### config.mk
export PLATFORM = ihp-sg13g2
export DESIGN_NAME = mux_sel_arbiter
export DESIGN_NICKNAME = d
export VERILOG_FILES = /design/src/rtl/mux_sel_arbiter.sv
export SDC_FILE = /design/constraint.sdc
export NUM_CORES = 1
export LEC_CHECK = 0
export ABC_AREA = 1
export ABC_CLOCK_PERIOD_IN_PS = 1270
export BUFFER_PORTS_ARGS = -buffer_cell sg13g2_buf_4
export CORE_MARGIN = 25
export CORE_UTILIZATION = 51
export CTS_CLUSTER_DIAMETER = 150
export DETAILED_ROUTE_END_ITERATION = 6
export GPL_TIMING_DRIVEN = 0
export PLACE_DENSITY = 0.78
export RECOVER_POWER = 50
export SLEW_MARGIN = 20
export SYNTH_ARGS = -nofsm -noshare
export SYNTH_HDL_FRONTEND = slang
export SYNTH_SLANG_ARGS = --single-unit
### constraint.sdc
create_clock -name clk -period 1.27 [get_ports clk]
set_input_delay 0.1905 -clock clk [delete_from_list [all_inputs] [get_ports clk]]
set_output_delay 0.1905 -clock clk [all_outputs]
set_load 0.1 [all_outputs]
### src/rtl/mux_sel_arbiter.sv
// ---------------------------------------------------------------------------
// mux_sel_arbiter
//   Control stage ahead of a 2:1 mux. It arbitrates between two requesters,
//   holds each grant for a programmable minimum dwell, and inserts a one-cycle
//   break-before-make gap on every grant release, so the mux select only ever
//   moves while no grant is active.
//
// Ports
//   clk        : clock, all logic on the rising edge
//   rst        : synchronous active-high reset
//   req0/req1  : requester 0 wants mux input I0, requester 1 wants I1
//   dwell      : grant dwell length in cycles, sampled at grant start (0 -> 1)
//   s0         : registered mux select (0 = I0, 1 = I1)
//   gnt0/gnt1  : registered one-hot grants
//   busy       : high whenever the arbiter is not idle
//   switch_cnt : saturating count of s0 transitions since reset
// ---------------------------------------------------------------------------
module mux_sel_arbiter #(
  parameter int DWELL_W = 8,
  parameter int CNT_W   = 16
) (
  input  logic               clk,
  input  logic               rst,
  input  logic               req0,
  input  logic               req1,
  input  logic [DWELL_W-1:0] dwell,
  output logic               s0,
  output logic               gnt0,
  output logic               gnt1,
  output logic               busy,
  output logic [CNT_W-1:0]   switch_cnt
);

  typedef enum logic [1:0] {IDLE, HOLD0, HOLD1, GAP} state_e;

  state_e             state_q, state_d;
  logic [DWELL_W-1:0] dcnt_q, dcnt_d;
  logic               last_q, last_d;
  logic               s0_q, s0_d;
  logic               gnt0_q, gnt1_q, busy_q;
  logic [CNT_W-1:0]   sw_q, sw_d;

  logic               pick_vld;
  logic               pick;
  logic               own;
  logic               req_own;
  logic               req_oth;

  // A zero dwell still grants for one cycle.
  function automatic logic [DWELL_W-1:0] dwell_load(input logic [DWELL_W-1:0] d);
    return (d == '0) ? DWELL_W'(1) : d;
  endfunction

  function automatic logic [CNT_W-1:0] sat_inc(input logic [CNT_W-1:0] c);
    return (c == '1) ? c : c + CNT_W'(1);
  endfunction

  always_comb begin
    state_d  = state_q;
    dcnt_d   = dcnt_q;
    last_d   = last_q;
    s0_d     = s0_q;
    pick_vld = 1'b0;
    pick     = 1'b0;
    own      = (state_q == HOLD1);
    req_own  = own ? req1 : req0;
    req_oth  = own ? req0 : req1;

    case (state_q)
      IDLE: begin
        if (req0 && req1) begin
          pick_vld = 1'b1;
          pick     = ~last_q;
        end else if (req0 || req1) begin
          pick_vld = 1'b1;
          pick     = req1;
        end
      end
      HOLD0, HOLD1: begin
        // Owner dropping out releases at once; otherwise the other side only
        // gets a look-in when the dwell window expires.
        if (!req_own) begin
          state_d = GAP;
        end else if (dcnt_q == DWELL_W'(1)) begin
          if (req_oth) state_d = GAP;
          else         dcnt_d  = dwell_load(dwell);
        end else begin
          dcnt_d = dcnt_q - DWELL_W'(1);
        end
      end
      GAP: begin
        // last_q still names the channel that was just released.
        if (last_q ? req0 : req1) begin
          pick_vld = 1'b1;
          pick     = ~last_q;
        end else if (last_q ? req1 : req0) begin
          pick_vld = 1'b1;
          pick     = last_q;
        end else begin
          state_d = IDLE;
        end
      end
      default: state_d = IDLE;
    endcase

    // Every grant start, from IDLE or GAP, loads the same way; s0 moves only here.
    if (pick_vld) begin
      state_d = pick ? HOLD1 : HOLD0;
      dcnt_d  = dwell_load(dwell);
      last_d  = pick;
      s0_d    = pick;
    end

    sw_d = (s0_d != s0_q) ? sat_inc(sw_q) : sw_q;
  end

  always_ff @(posedge clk) begin
    if (rst) begin
      state_q <= IDLE;
      dcnt_q  <= '0;
      last_q  <= 1'b1;
      s0_q    <= 1'b0;
      gnt0_q  <= 1'b0;
      gnt1_q  <= 1'b0;
      busy_q  <= 1'b0;
      sw_q    <= '0;
    end else begin
      state_q <= state_d;
      dcnt_q  <= dcnt_d;
      last_q  <= last_d;
      s0_q    <= s0_d;
      gnt0_q  <= (state_d == HOLD0);
      gnt1_q  <= (state_d == HOLD1);
      busy_q  <= (state_d != IDLE);
      sw_q    <= sw_d;
    end
  end

  assign s0         = s0_q;
  assign gnt0       = gnt0_q;
  assign gnt1       = gnt1_q;
  assign busy       = busy_q;
  assign switch_cnt = sw_q;

endmodule

==> implementation parameters, run 1 <==
Parameter                              Value

Pwr
  Switching fraction of total power    approximately 29%
  Net switching power    0.905 mW
  Clock power share    18.0%
  Maximum vdd ir drop    approximately 13000 uV
  Total power per unit cell area    between 600 and 700 nW/um^2
  Static power due to leakage    118 nW
  Share of power burned in registers    about half
  Int Power    ~2.2 mW
  Combinational share of power    between 30% and 40%

Setup path
  Worst path most repeated cell    nor3_2
  CP Data Required Time    roughly 1.4 ns
  Type of destination of the critical path    flip-flop
  Startpoint type of the worst setup path    flip-flop
  Setup slack, reg-to-reg    -0.23 ns
  Category of the most critical setup path    reg -> reg
  Endpoint arrival time on the critical path    1.60 ns
  Delay of the slowest cell on the worst path    between 0.2 and 0.25 ns
  Library cell contributing the largest single delay on the critical path    dfrbpq_2
  FF-to-FF End    switch_cnt[10]
  Series of cell instances along the critical path    inv_4 > nor3_2 > nand4_1 > nor3_2 > nand3_1 > nor3_2 > nand3_1 > buf_4 > buf_8 > nand2_2 > nand2_1 > a21oi_2
  Largest fanout of any net on the critical path    8
  FF-to-FF Start    switch_cnt[2]
  Worst R2R Path Depth    12

Clocking
  Worst-Skew Late Latency    around 0.23 ns
  Htree depth    3
  Clock root cell    buf_4
  Count of clock tree sinks    31
  TritonCTS clock tree    built
  Max clock buf depth    2
  Worst-path clk slew    around 0.040 ns
  Number of buffers inserted during clock tree synthesis    9

Route
  Final antenna-violating net count    0
  Post-route DRC violation count    0
  Vias/cell    around 5.3
  Aggregate routed wire length    roughly 6.8 mm
  Routed wire length per instance    20.2 um
  First-pass DRT Iterations    4
  Violation count after the first detailed-route iteration    between 100 and 150
  Total via count after detailed routing    1795

Worst hold path
  Tightest Hold Check Type    in -> reg
  Hold wc startpoint    rst
  Hold Path Depth    2
  Hold endpoint    state_q[1]

Layout
  Commonest non-fill, non-tap cells in the layout    43 x buf_1, 31 x tiehi, 30 x inv_1, 29 x nand2_1, 28 x buf_4
  Filler instances    between 200 and 300
  Share of layout cells above drive strength 1    27.9%
  Diodes inserted    0
  Area overhead of the layout relative to synthesis    43.1%
  Post-Layout Inst Area    4530 sq um
  Most common cell after layout, fill and taps aside    buf_1
  Nets@finish    345

Logic synthesis
  Total of warnings raised by yosys    1
  Synth Register Bits    31
  Avg Cell Area, Syn    between 10 and 15 sq um
  Synthesized instance count    226
  Synth unique cells    27
  Syn Std Cell Area    3160 sq um
  Register area share after synthesis    between 40% and 50%

Floorplan
  Number of core rows    20
  Boundary pin count    32
  Y dimension of the die    about 130 um
  Core Box Area    5910 sq um
  Total Die Area    16600 sq um
  Starting utilization of the core area    53.5%
  Width of the die    approximately 130 um
  TAP cells    0

GRT
  GR Util Metal4    less than 1%
  GRT Resource Usage Total    under 10%
  Metal2 Resource Use GR    between 10% and 20%
  Busiest grt layer    Metal2
  Metal3 Track Usage GR    under 10%
  Number of antenna violations at the first check in global routing    0
  Global-route wire length before repair    10.4 mm
  Via count of the first global-routing pass    approximately 1700
  Aggregate global routing overflow    0
  Largest net degree at the start of global routing    9

Timing
  Count of final max-slew check failures    0
  Final cycle utilization of the critical path    118%
  Minimum clock period after layout    around 1.5 ns
  Hold Vio Cnt, Final    0
  Setup tns final    -3.52 ns
  Transition time at the pin with the least slew margin    around 0.44 ns
  Maximum frequency from static timing analysis    around 670 MHz
  Number of failing setup endpoints in the final timing report    21
  Pins over their fanout limit    0
  Final setup margin    -0.231 ns
  Relative slew margins    between 80 and 90%
  Unrepaired setup endpoints after global routing    yes
  Maximum clock skew at final layout    just over 0.007 ns

Flow run
  Number of max-cap violations    0

Placement
  Area post-placement    about 3900 sq um
  Global placement routability congestion    approximately 0.48
  Post-detail-place hpwl    around 4.6 mm
  Number of buffers added on ports    31

Outcome
  Failing checks    setup timing
  Status    finished with violations
## critical path: cells and delay by family, from the launching register on
| kind | cells | cell delay [ns] |
|---|---|---|
| buffers and inverters | 3 | 0.21 |
| AO/OA/AOI/OAI | 1 | 0.07 |
| AND/OR/NAND/NOR | 8 | 0.88 |
| flip-flops | 1 | 0.21 |
## worst max path at each step
stage	end	slack [ns]	cells after the start	from
2_1_floorplan	switch_cnt[9]	-0.36	12	switch_cnt[0]
6_report	switch_cnt[10]	-0.23	12	switch_cnt[2]
3_5_place_dp	switch_cnt[0]	-0.52	13	switch_cnt[1]
4_1_cts	switch_cnt[10]	-0.33	12	switch_cnt[0]
5_1_grt	switch_cnt[12]	-0.34	12	switch_cnt[2]
3_3_place_gp	switch_cnt[8]	-0.33	12	switch_cnt[1]
## area by class of cell
cell class,count,area (sq um),share of cell area [%]
repair buffers,66,775,17.1
tie cells,31,225,4.97
plain buffers,6,102,2.25
flip-flops and latches,31,1530,33.9
clock inverters,1,5.44,0.120
clock buffers,14,167,3.69
inverters,35,209,4.61
multi-input cells,153,1510,33.4
## synth_stat cells (all sizes together)
library cell   n  area share, %
nor4           1           0.34
xnor2          6            2.8
a221oi         2           0.92
nor3          11            3.8
a22oi          6            2.1
dfrbpq        31             48
tiehi          1           0.23
nand2         40            9.4
a21o           1           0.40
nand3         13            3.7
and2           2           0.57
buf            6            2.2
nor2          22            5.0
nor2b          5            1.4
or2            1           0.29
nand4          2           0.69
nand2b         3           0.86
inv           35            6.1
o21ai         11            3.2
a21oi         27            7.9
## cell families after synthesis
family	share of synthesized area (%)
and+or+nand+nor	26.2
AOI/OAI and AO/OA	14.5
buffers and inverters	8.32
DFF	48.0
xor gates and xnor gates	2.75
other	0.230
## through the flow
stage          setup WS (ns)  hold WS (ns)  cells  total power, mW  utilization (%)
2_1_floorplan         -0.360         0.255    256             2.14                -
3_3_place_gp          -0.333         0.299    287             2.31             65.0
3_5_place_dp          -0.517         0.301    293             2.34             65.7
4_1_cts               -0.325         0.110    328             3.01             74.5
5_1_grt               -0.343        0.0976    337             3.26             76.5
6_report              -0.231         0.113    337             3.11             76.5
## power by group through the flow
stage	Combinational, mW	Sequential [mW]	Clock [mW]
floorplan	0.401	1.74	0
global route	1.05	1.59	0.622
global placement	0.721	1.59	0
detailed placement	0.746	1.59	0
CTS	0.859	1.58	0.569
finish	0.971	1.58	0.560
## flip-flops by register name, indices dropped and copies added (netlist names)
name        flops
dcnt_q          8
switch_cnt     16
s0              1
gnt1            1
state_q         2
busy            1
gnt0            1
last_q          1
## metal layers
layer	share of wire (%)	wire length [um]
Metal5	0	0
Metal4	5.1	346
Metal3	39	2660
Metal2	56	3790
## what timing repair did
action                                  4_1_cts  5_1_grt
pin swaps                                    17       18
gates resized for setup                      37       28
hold buffers                                  0        0
setup buffers                                20       10
hold endpoints to repair                      0        0
endpoints found under the setup margin       24       26
No activity file was read; power rests on OpenSTA's default activity.
==> inputs of run 2 (changes only) <==
Settings changed: TNS_END_PERCENT from default to 30.
==> run 2 against run 1 <==
The run still ends with setup timing unresolved. Non-clock buffer count grew 2. Setup slack lost 0.042 ns. First-iteration DRC count shrank 11%. Hold slack gained 0.00059 ns. Wire length shrank 1.4%. Combinational power shrank 8.7%. Clock skew shrank 0.00060 ns. Global-route usage grew 0.19 points. Clock power is essentially flat. Design area shrank 1.7%. Flip-flop and latch count is the same.
==> implementation parameters, run 2 (synthesis results as in run 1) <==
Parameter                              Value

Outcome
  Status    finished with violations
  Failing checks    setup timing

Clocking
  Number of buffers inserted during clock tree synthesis    9
  Post-CTS Hold Buffers    0
  Htree depth    3
  Worst-path clk slew    0.04 ns
  TritonCTS clock tree    built
  Clock root cell    buf_4
  Max clock buf depth    2
  Count of clock tree sinks    31
  Worst-Skew Late Latency    about 0.22 ns

Pwr
  Clock power share    a little under a fifth
  Maximum vdd ir drop    approximately 5400 uV
  Static power due to leakage    121 nW
  Total power per unit cell area    ~700 nW/um^2
  Combinational share of power    approximately 29%
  Share of power burned in registers    52.2%
  Int Power    roughly 2.1 mW
  Switching fraction of total power    between 20 and 30%
  Net switching power    0.883 mW

Route
  Vias/cell    ~5.2
  Routed wire length per instance    slightly below 20 um
  Final antenna-violating net count    0
  Violation count after the first detailed-route iteration    94
  Total via count after detailed routing    around 1800
  Post-route DRC violation count    0
  Aggregate routed wire length    around 6.7 mm
  First-pass DRT Iterations    4

Timing
  Unrepaired setup endpoints after global routing    yes
  Count of final max-slew check failures    0
  Maximum clock skew at final layout    ~0.0066 ns
  Transition time at the pin with the least slew margin    roughly 0.44 ns
  Hold Vio Cnt, Final    0
  Setup tns final    -3.89 ns
  Number of failing setup endpoints in the final timing report    16
  Pins over their fanout limit    0
  Final setup margin    -0.273 ns
  Final cycle utilization of the critical path    121%
  Maximum frequency from static timing analysis    648 MHz
  Relative slew margins    82.6%
  Minimum clock period after layout    between 1.5 and 2 ns

Layout
  Area overhead of the layout relative to synthesis    40.6%
  Commonest non-fill, non-tap cells in the layout    47 x buf_1, 31 x tiehi, 29 x nand2_1, 29 x buf_4, 28 x inv_1
  Number of flip-flops in the largest register    16
  Non-filler instance count after layout    between 300 and 400
  Share of layout cells above drive strength 1    24.5%
  Nets@finish    about 350
  Most common cell after layout, fill and taps aside    buf_1
  Diodes inserted    0
  Filler instances    ~270

Placement
  Number of buffers added on ports    31
  # placed instances    293
  Post-detail-place hpwl    4.50 mm
  Post-place setup slack    -0.465 ns
  Global placement routability congestion    0.472

Floorplan
  Boundary pin count    32
  Number of core rows    20
  Total Die Area    about 17000 sq um
  Core Box Area    slightly below 6000 sq um
  Starting utilization of the core area    a little over half
  Y dimension of the die    approximately 130 um
  TAP cells    0
  Width of the die    roughly 130 um

Setup path
  Buffers plus inverters on the worst setup path    11
  Category of the most critical setup path    reg -> reg
  Library cell contributing the largest single delay on the critical path    dfrbpq_2
  Worst path most repeated cell    buf_1
  CP Data Required Time    approximately 1.4 ns
  Largest delay share family, worst path    buffers and inverters
  Endpoint arrival time on the critical path    between 1.5 and 2 ns
  Worst R2R Path Depth    17
  Cell count along the critical path    17
  Type of destination of the critical path    flip-flop
  Delay of the slowest cell on the worst path    0.20 ns
  Startpoint type of the worst setup path    flip-flop
  Series of cell instances along the critical path    inv_2 > nor3_2 > nand4_1 > buf_1 > buf_1 > buf_1 > buf_1 > buf_1 > buf_1 > buf_1 > buf_1 > buf_1 > buf_2 > nor2_2 > nand3_1 > nand2_1 > nor2b_2
  Largest fanout of any net on the critical path    3

Flow run
  Number of max-cap violations    0

Worst hold path
  Hold Path Depth    2
  Tightest Hold Check Type    in -> reg

GRT
  Largest net degree at the start of global routing    9
  Number of antenna violations at the first check in global routing    0
  Aggregate global routing overflow    0
  Global-route wire length before repair    between 10 and 15 mm
  Via count of the first global-routing pass    ~1800
  GRT Resource Usage Total    5.96%
[run 2: final timing paths]
| kind | startpoint | slack [ns] | end |
|---|---|---|---|
| min | rst | 0.11 | state_q[1] |
| max reg2reg | switch_cnt[2] | -0.27 | switch_cnt[7] |
| min reg2reg | switch_cnt[6] | 0.31 | switch_cnt[6] |
| max | switch_cnt[2] | -0.27 | switch_cnt[7] |
[run 2: stage by stage]
stage / hold slack (ns) / instance area (sq um) / power [mW] / util (%)
final: 0.114 / 4450 / 3.03 / 75.2
after detailed placement: 0.301 / 3880 / 2.34 / 65.7
after global routing: 0.0958 / 4450 / 3.18 / 75.2
after CTS: 0.107 / 4450 / 3.02 / 75.2
after floorplan: 0.255 / 3390 / 2.14 / -
after global placement: 0.299 / 3840 / 2.31 / 64.9
[run 2: cell type report]
| type | instances | area, sq um | share of cell area [%] |
|---|---|---|---|
| tie cells | 31 | 225 | 5.06 |
| repair buffers | 68 | 748 | 16.8 |
| clock buffers | 14 | 167 | 3.75 |
| flip-flops and latches | 31 | 1530 | 34.4 |
| plain buffers | 6 | 102 | 2.28 |
| inverters | 35 | 209 | 4.69 |
| clock inverters | 1 | 5.44 | 0.122 |
| multi-input cells | 153 | 1460 | 32.8 |
[run 2: timing repair]
action	CTS	global route
setup endpoints to repair	24	27
setup buffers	26	6
cloned	0	0
gates resized for setup	37	13
pin swaps	17	13
[run 2: power groups by stage]
stage	clock (mW)	sequential, mW	combinational, mW
CTS	0.577	1.58	0.868
global route	0.624	1.59	0.970
finish	0.560	1.58	0.887
detailed placement	0	1.59	0.744
floorplan	0	1.74	0.399
global placement	0	1.59	0.719
[run 2: worst reg2reg max path: stages (launching register included)]
cell      delay, ns
dfrbpq_2       0.20
inv_2          0.04
nor3_2         0.10
nand4_1        0.12
buf_1          0.10
buf_1          0.07
buf_1          0.06
buf_1          0.06
buf_1          0.07
buf_1          0.06
buf_1          0.06
buf_1          0.06
buf_1          0.07
buf_2          0.08
nor2_2         0.07
nand3_1        0.11
nand2_1        0.06
nor2b_2        0.03
[run 2: per-layer routing]
| layer | part of all wire (%) | up-vias | routed length (um) | track usage [%] |
|---|---|---|---|---|
| Metal1 | - | 955 | - | - |
| Metal2 | 55 | 760 | 3680 | 15.9 |
| Metal3 | 41 | 52 | 2720 | 8.83 |
| Metal4 | 4.5 | 0 | 304 | 0 |
| Metal5 | 0 | - | 0 | 0 |
==> inputs of run 3 (changes only) <==
Settings changed: ABC_CLOCK_PERIOD_IN_PS 1270 to 2000, PLACE_DENSITY 0.78 to 0.75.
Clock period 1.27 ns to 2 ns, I/O delays scaled along.
==> run 3 against run 2 <==
The run now ends clean. Sequential power decreased by 37%. Hold slack improved by 0.11 ns. Setup slack improved by 0.46 ns. Critical path depth decreased by 4. Wire length decreased by 13%. Maximum frequency decreased by 15%. Global-route usage decreased by 0.73 points. Critical path type unchanged. Critical endpoint is now switch_cnt[0]. Largest power group unchanged.
==> implementation parameters, run 3 (synthesis results as in run 1) <==
Parameter                              Value

Pwr
  Int Power    1.26 mW
  Clock power share    17.7%
  Total power per unit cell area    about 460 nW/um^2
  Maximum vdd ir drop    around 3600 uV
  Combinational share of power    roughly 26%
  Static power due to leakage    around 140 nW
  Switching fraction of total power    28.5%
  Share of power burned in registers    56.5%
  Net switching power    about 0.50 mW
  Overall power consumption    about 1.8 mW

Route
  Vias/cell    5.27
  Wire length on Metal3    ~2.5 mm
  Wire length on Metal2    3.25 mm
  Post-route DRC violation count    0
  Final antenna-violating net count    0
  Aggregate routed wire length    ~5.8 mm
  Total length of routed Metal4 wires    ~70 um
  Routed wire length per instance    19.1 um
  Violation count after the first detailed-route iteration    56
  Total via count after detailed routing    roughly 1600
  First-pass DRT Iterations    5

Timing
  Setup tns final    0 ns
  Count of final max-slew check failures    0
  Minimum clock period after layout    about 1.8 ns
  Final setup margin    between 0.15 and 0.2 ns
  Transition time at the pin with the least slew margin    between 0.4 and 0.5 ns
  Relative slew margins    between 80% and 90%
  Worst hold margin    ~0.23 ns
  Unrepaired setup endpoints after global routing    no
  Number of failing setup endpoints in the final timing report    0
  Maximum frequency from static timing analysis    551 MHz
  Pins over their fanout limit    0
  Hold Vio Cnt, Final    0
  Maximum clock skew at final layout    about 0.0037 ns
  Final cycle utilization of the critical path    approximately nine tenths

Floorplan
  Width of the die    around 130 um
  Number of core rows    20
  TAP cells    0
  Total Die Area    16600 sq um
  Core Box Area    5910 sq um
  Starting utilization of the core area    ~53%
  Boundary pin count    32
  Y dimension of the die    about 130 um

GRT
  GRT Resource Usage Total    ~5.2%
  Metal2 Resource Use GR    about 14%
  Aggregate global routing overflow    0
  Busiest grt layer    Metal2
  Via count of the first global-routing pass    1545
  GR Util Metal4    0%
  Number of antenna violations at the first check in global routing    0
  Global-route wire length before repair    approximately 9.3 mm
  Largest net degree at the start of global routing    9
  Metal3 Track Usage GR    between 7 and 8%

Setup path
  Startpoint type of the worst setup path    flip-flop
  Critical Path End    switch_cnt[0]
  Library cell contributing the largest single delay on the critical path    dfrbpq_1
  FF-to-FF Start    switch_cnt[1]
  Delay of the slowest cell on the worst path    roughly 0.22 ns
  Worst R2R Path Depth    13
  CP Data Required Time    2.10 ns
  Largest fanout of any net on the critical path    8
  Endpoint arrival time on the critical path    between 1.5 and 2 ns
  FF-to-FF End    switch_cnt[0]
  Type of destination of the critical path    flip-flop
  Launching element of the worst setup path    switch_cnt[1]
  Setup slack, reg-to-reg    between 0.15 and 0.2 ns
  Series of cell instances along the critical path    nand2_2 > nor3_2 > nand4_1 > nor3_2 > nand3_1 > nor3_2 > nand3_1 > buf_4 > buf_8 > buf_1 > nand2_1 > nand2_1 > a21oi_1
  Category of the most critical setup path    reg -> reg
  Worst path most repeated cell    nor3_2

Worst hold path
  Tightest Hold Check Type    in -> reg

Placement
  Global placement routability congestion    0.463
  Post-detail-place hpwl    4.53 mm
  Area post-placement    approximately 3900 sq um
  Post-place setup slack    approximately 0.17 ns
  Number of buffers added on ports    31
  # placed instances    between 200 and 300

Layout
  Non-filler instance count after layout    around 300
  Area of the multi-input gates    1370 sq um
  Share of layout cells above drive strength 1    around a tenth
  Post-Layout Inst Area    around 3900 sq um
  Number of flip-flops in the largest register    16
  Area overhead of the layout relative to synthesis    22.4%
  Commonest non-fill, non-tap cells in the layout    38 x nand2_1, 34 x inv_1, 31 x dfrbpq_1, 31 x tiehi, 30 x buf_1
  Fraction of the core area covered by cells at the end of the flow    about two thirds
  Filler instances    around 340
  Nets@finish    ~320
  Sequential cell area    1520 sq um
  Most common cell after layout, fill and taps aside    nand2_1
  Diodes inserted    0

Clocking
  TritonCTS clock tree    built
  Max clock buf depth    2
  Htree depth    3
  Count of clock tree sinks    31
  Worst-Skew Late Latency    about 0.22 ns
  Cts repair resizes    0
  Number of buffers inserted during clock tree synthesis    9
  Clock root cell    buf_4
  Worst-path clk slew    approximately 0.040 ns

Outcome
  Status    finished, final reports clean

Flow run
  Number of max-cap violations    0
-- run 3: what timing repair did --
action | in CTS | in global routing
hold buffers | 0 | 0
setup buffers | 0 | 1
endpoints found under the setup margin | 0 | 5
-- run 3: critical path, delay by kind of cell, from the launching register on --
family / cells / cell delay, ns
compound gates: 1 / 0.06
buf+inv: 3 / 0.33
flops: 1 / 0.22
simple gates: 9 / 1.07
-- run 3: worst min path at each step --
stage                  start            end  slack [ns]  cells past startpoint
6_report                 rst     state_q[1]        0.23                      2
4_1_cts                  rst     state_q[1]        0.22                      2
3_5_place_dp   switch_cnt[6]  switch_cnt[6]        0.30                      2
3_3_place_gp   switch_cnt[6]  switch_cnt[6]        0.30                      2
5_1_grt                  rst     state_q[1]        0.21                      2
2_1_floorplan         last_q         last_q        0.29                      2
-- run 3: power by group through the flow --
stage	Sequential, mW	Clock (mW)	Combinational, mW
2_1_floorplan	1.10	0	0.254
4_1_cts	0.998	0.325	0.474
6_report	0.996	0.312	0.454
3_3_place_gp	1.00	0	0.460
3_5_place_dp	1.01	0	0.472
5_1_grt	1.00	0.352	0.503
-- run 3: area by class of cell --
cell class	count	area share, %
Buffer	6	1.78
Timing Repair Buffer	38	9.18
Clock inverter	1	0.141
Inverter	35	5.01
Tie cell	31	5.81
Clock buffer	9	3.37
Multi-Input combinational cell	153	35.5
Sequential cell	31	39.2
-- run 3: routing by layer --
| layer | part of all wire, % | vias to the layer above |
|---|---|---|
| Metal5 | 0 | - |
| Metal4 | 1.2 | 0 |
| Metal3 | 43 | 18 |
| Metal2 | 56 | 699 |
| Metal1 | - | 884 |
